### src/rtl/rv32_regfile_alu_unit.sv
// Execute-stage datapath slice: 32x32 register file (2R/1W, x0 hardwired
// to zero), one-hot controlled ALU (add only for now) and a 3-to-8 one-hot
// funct3 decoder. All outputs are combinational; the register array is the
// only state.
module rv32_regfile_alu_unit #(
    parameter int DATA_WIDTH   = 32,
    parameter int ADDR_WIDTH   = 5,
    parameter int ALU_OP_WIDTH = 1
) (
    input  logic                    clk,
    input  logic                    reset,
    input  logic                    wen,
    input  logic [ADDR_WIDTH-1:0]   waddr,
    input  logic [DATA_WIDTH-1:0]   wdata,
    input  logic [ADDR_WIDTH-1:0]   raddr1,
    output logic [DATA_WIDTH-1:0]   rdata1,
    input  logic [ADDR_WIDTH-1:0]   raddr2,
    output logic [DATA_WIDTH-1:0]   rdata2,
    input  logic [DATA_WIDTH-1:0]   src1,
    input  logic [DATA_WIDTH-1:0]   src2,
    input  logic [ALU_OP_WIDTH-1:0] alu_op,
    output logic [DATA_WIDTH-1:0]   alu_result,
    input  logic [2:0]              dec_in,
    output logic [7:0]              dec_out
);

    localparam int NUM_REGS = 2 ** ADDR_WIDTH;

    logic [DATA_WIDTH-1:0] regs [NUM_REGS];

    // Register array: reset clears everything and wins over a concurrent
    // write; writes to x0 are dropped so its storage stays zero.
    always_ff @(posedge clk) begin
        if (reset) begin
            for (int i = 0; i < NUM_REGS; i++) begin
                regs[i] <= '0;
            end
        end else if (wen && (waddr != '0)) begin
            regs[waddr] <= wdata;
        end
    end

    // Read ports: no write bypass, so a same-cycle write shows the old value;
    // x0 is masked explicitly rather than relying on its storage.
    always_comb begin
        rdata1 = (raddr1 == '0) ? '0 : regs[raddr1];
        rdata2 = (raddr2 == '0) ? '0 : regs[raddr2];
    end

    // ALU: OR of the results of every selected one-hot operation; only bit0
    // (add, carry discarded) is populated, reserved bits contribute zero.
    always_comb begin
        alu_result = '0;
        if (alu_op[0]) begin
            alu_result = alu_result | (src1 + src2);
        end
    end

    // funct3 decoder: exactly one bit set for every input value.
    always_comb begin
        dec_out = 8'h01 << dec_in;
    end

endmodule

### config.mk
export PLATFORM = asap7
export DESIGN_NAME = rv32_regfile_alu_unit
export DESIGN_NICKNAME = d
export VERILOG_FILES = /design/src/rtl/rv32_regfile_alu_unit.sv
export SDC_FILE = /design/constraint.sdc
export NUM_CORES = 2
export LEC_CHECK = 0
export ABC_AREA = 0
export BUFFER_PORTS_ARGS = -buffer_cell BUFx4_ASAP7_75t_R
export CORE_UTILIZATION = 48
export CORNER = BC
export DETAILED_ROUTE_END_ITERATION = 6
export HOLD_SLACK_MARGIN = 10.0
export PLACE_DENSITY = 0.68
export SLEW_MARGIN = 10
export SYNTH_ARGS = -nofsm -noshare
export SYNTH_HDL_FRONTEND = slang
export SYNTH_SLANG_ARGS = --single-unit
### constraint.sdc
# times in ps, capacitances in fF
create_clock -name clk -period 370 [get_ports clk]
set_clock_uncertainty 5 [all_clocks]
set_input_delay 37 -clock clk [delete_from_list [all_inputs] [get_ports clk]]
set_output_delay 37 -clock clk [all_outputs]
set_load 2 [all_outputs]
; ---- After elaboration in Yosys (flattened, before gate mapping)
; Memories as Yosys holds them, arrays and structs flattened.
; Index checks and enable logic that the tools add are counted.
[op_classes]
n_eq_ne = 0
addsub = 1
shift = 1
order_cmp = 0
n_div = 0
n_bitwise = 0
mul = 0
muxes = 11
n_reduce_logical = 5
[ops]
columns = operator, n
row1 = $mux 32, 4
row2 = $add 32x32->32, 1
row3 = $reduce_or 32->1, 1
row4 = $logic_not 5->1, 2
row5 = $shl 1x3->8 const A, 1
row6 = $mux 1, 6
row7 = $mux 5, 1
row8 = $reduce_bool 5->1, 1
row9 = $logic_and 1x1->1, 1
[word_totals]
out_inout_bits = 104
memories = 1
word_cells = 19
reg_bits = 0
ram_bits = 1024
inputBits = 118
latchBits = 0
romBits = 0
[memory_table]
columns = memory, words, width, read_ports, rd_ports_with_merged_regs, write_ports, line_no
row1 = regs, 32, 32, 2, 0, 32, 29  ; logic [DATA_WIDTH-1:0] regs [NUM_REGS];

; ---- Logic depth before layout (Yosys ltp)
[depth]
ltp_word = 7
depth_mapped = 9
depth_no_buf = 9

; ---- Least setup slack after synthesis
; No wires, ideal clock.
[synth_path]
path_type = input -> output
from = in src1[0]
to = out alu_result[18]
path_stages = 9
slack_ps = 120.6
path_buffers = 0
arrival_time_ps = 207.4
path_cell_list = AND2x2 FAx1 INVx1 OAI21x1 AOI211x1 OR4x1 AO31x2 XOR2x2 AND2x2
[synth_between]
elab_chain_len = 2
[synth_rtl]
columns = item, line_no
row1 = "start, declared", 19  ; input logic [DATA_WIDTH-1:0] src1,
row2 = $add 32x32->32, 55  ; alu_result = alu_result | (src1 + src2);
row3 = $mux 32, 54  ; if (alu_op[0]) begin
row4 = "end, declared", 22  ; output logic [DATA_WIDTH-1:0] alu_result,
; No other way between the ends.

; ---- Worst setup path after layout
[layout_path]
from = in raddr1[1]
to = out rdata1[28]
[layout_between]
elab_chain_len = 2
word_cells_on_any_way = 3
cone_classes = mux: 1 / reduce/logical: 1 / memory: 1
[layout_rtl]
columns = item, line_no
row1 = "start, declared", 15  ; input logic [ADDR_WIDTH-1:0] raddr1,
row2 = $mem_v2 32x32 / $logic_not 5->1 (equally long branches), n/a
row3 = $mux 32 (*), 46  ; rdata1 = (raddr1 == '0) ? '0 : regs[raddr1];
row4 = "end, declared", 16  ; output logic [DATA_WIDTH-1:0] rdata1,
; Mark *: on every way between the ends. The rest lies on a longest branch, timed or not.

==> impl_results.md <==
- Core area: 1900 um^2
- Routability cong.: 0.596
- Crit path DAT: 330 ps
- Post-cts gate resize count: 0
- Tcrit/Tclk final: 1.01
- Placed cell count: 7717
- Non-Filler Instances: 7896
- XOR/XNOR share of the synthesized area: 0.00931
- Detail Route Antenna Nets: 0
- HP Start: wdata[15]
- Die ar.: 2090 um^2
- Syn avg cell area: 0.120 um^2
- WL final: 27900 um
- Largest cells by area after synthesis: DFFHQNx1 (31%), OA21x2 (12%), OA211x2 (12%), OAI21x1 (11%), NAND2x1 (9.3%)
- Seq/Total Area, Yosys: 0.315
- Worst-path fanout max: 89
- Crit path capture type: output pin
- # hold bufs at CTS: 81
- Max-slew violations: 0
- Primary FF master, synth: DFFHQNx1
- HPWL Detailed: 17500 um
- Largest registers: regs: 992 flops
- Worst min-delay path class: in -> reg
- Worst-skew pair later-pin latency: 78 ps
- Post-synthesis compound-gate area fraction: 0.391
- Synth area leader: DFFHQNx1
- Adder-Cell Fraction of Synth Area: 0.00336
- Share of cells above drive strength 1: 0.387
- Final Hold Viols: 0
- Clk slew on worst S/H paths: 14 ps
- Routed vias: 75200
- FF-to-FF Start: regs[29][7]
- Tmin final: 372 ps
- Unrepaired setup endpoints after global routing: false
- Final instance area: 959 um^2
- Main combinational cell family by area after synthesis: compound AO/OA/AOI/OAI gates
- Hold depth: 5
- Port bufs: 221
- Endpoints failing setup: 1
- Kind of critical path: in -> out
- Status: complete, but fails checks
- DR DRC count: 0
- Relative slew margins: 0.237
- I/O Pins: 222
- Async SR Flop Fraction: 0
- Total chip power: 10.0 mW
- CTS root buffer: BUFx16f
- Drt first-iter violations: 2101
- Reg2reg setup slack: 261 ps
- Post-Syn Area: 920 um^2
- GRT Total Usage: 0.153
- Failing checks: negative setup slack
- Post-synthesis instance total: 7657
- Post-synth cell types: 45
- Worst IR drop on VDD: 5870 uV
- GRT Residual Overflow: 0
- Crit path required time: 328 ps
- TritonCTS Buffers: 53
- DR WL/cell: 3.53 um
- Maximum number of pins on one net before global-route repair: 101
- Hold Path End: regs[31][15]
- Synth cell count leaders: OA21x2 (1066), DFFHQNx1 (992), NAND2x1 (979)
- Max reg flops: 992
- # diodes: 0
- Pwr dens: 10500 nW/um^2
- Number of cell rows: 161
- Fmax: 2690 MHz
- Yosys reg bits: 992
- Max cap viols: 0
- Area Overhead vs Synth: 4.28%
- Die W: 45.8 um
- Leak: 693 nW
- Worst Slack Setup Final: -2.23 ps
- Die H: 45.8 um
- Area after DPL: 921 um^2
- Ys Warns: 1
- Reg2reg path depth: 4
- Initial DRT Pass Iterations: 5
- Starting Density: 0.484
- # clock sinks: 992
- Longest Clk Path Bufs: 3
- Largest Register: regs
- Critical path launch point type: primary input
- H-tree depth: 2
- Yosys top cell area share: 0.315
- Most common cell in the netlist: OA21x2
- Sum Neg Setup Slack: -2.23 ps
- Slew @ Worst Pin: 244 ps
- Syn nets: 7776
- First-pass GRT wire length: 39600 um
- Post-CTS setup buffers: 0
- Simple-Gate Fraction of Synth Area: 0.181
- Vias/cell: 9.53
- Layout net count: 7570
- Vias in the first global route: 63100
- TritonCTS clock tree: built
- Reg-to-Reg End: regs[29][7]
## layer usage
layer,GRT usage,wire [um],up-vias
M7,0,0,-
M6,0.000961,20,0
M5,0.0262,759,10
M4,0.0477,4260,581
M3,0.313,13400,6300
M2,0.357,9460,41900
M1,-,-,26500
## cell families after synthesis
| logic type | count (synthesis) |
|---|---|
| buf+inv | 1474 |
| simple gates | 1885 |
| xor+xnor | 53 |
| compound gates | 3230 |
| flops | 992 |
| fa+ha+maj | 23 |
## worst max-delay path by stage
| stage | end | cells after the start | startpoint | slack (ps) |
|---|---|---|---|---|
| CTS | rdata1[7] | 7 | raddr1[0] | 36 |
| global route | rdata1[13] | 10 | raddr1[1] | 16 |
| finish | rdata1[28] | 8 | raddr1[1] | -2 |
| floorplan | alu_result[18] | 9 | src1[0] | 121 |
| global placement | rdata1[1] | 10 | raddr1[1] | 38 |
| detailed placement | rdata1[13] | 10 | raddr1[1] | 34 |
## worst max-delay path: stages
cell and delay, ps:
BUFx8 19, BUFx6f 30, OA211x2 73, OR3x1 22, AND3x1 13, OR3x1 20, OA21x2 18, BUFx4 24
## cells in the final DEF, fill, tap and decap left out, types with 4 or more instances in the layout
cell type / n
BUFx6f: 109
AND4x1: 13
AO211x2: 4
INVx2: 5
BUFx2: 91
AO32x1: 174
OAI22x1: 16
INVx1: 615
BUFx12: 14
NOR2x1: 14
BUFx3: 174
BUFx4f: 8
AOI21x1: 15
OA21x2: 1066
OR2x2: 13
XOR2x2: 33
MAJx2: 22
AND2x2: 94
AO221x1: 8
XNOR2x2: 16
AO21x1: 137
OR4x1: 5
INVx3: 10
AND3x1: 155
BUFx16f: 6
DFFHQNx1: 992
BUFx4: 216
NAND2x1: 978
AO31x2: 4
BUFx24: 59
NAND2x2: 21
OA211x2: 924
OR3x1: 582
OAI21x1: 874
## area by class of cell
class	count	area, um^2
clock inverter	6	0.510
multi-input combinational	5191	538
timing repair buffer	588	61.3
tap	403	11.8
inverter	625	27.6
fill	9651	942
clock buffer	91	30.8
sequential	992	289
## per-stage QoR
step / hold WS [ps] / util / worst slack, ps
6_report: 27.0 / 0.504 / -2.23
4_1_cts: 10.3 / 0.504 / 36.2
3_3_place_gp: 41.0 / 0.485 / 37.8
5_1_grt: 20.0 / 0.504 / 15.7
3_5_place_dp: 41.3 / 0.485 / 33.7
2_1_floorplan: 35.6 / - / 121
## power breakdown
group,internal [mW],switching (mW),total (mW),leakage [nW]
sequential,4.12,0.0548,4.17,164
combinational,0.851,0.991,1.84,498
clock,2.48,1.53,4.01,31.7
total,7.44,2.58,10.0,693
No activity file was read; power rests on OpenSTA's default activity.
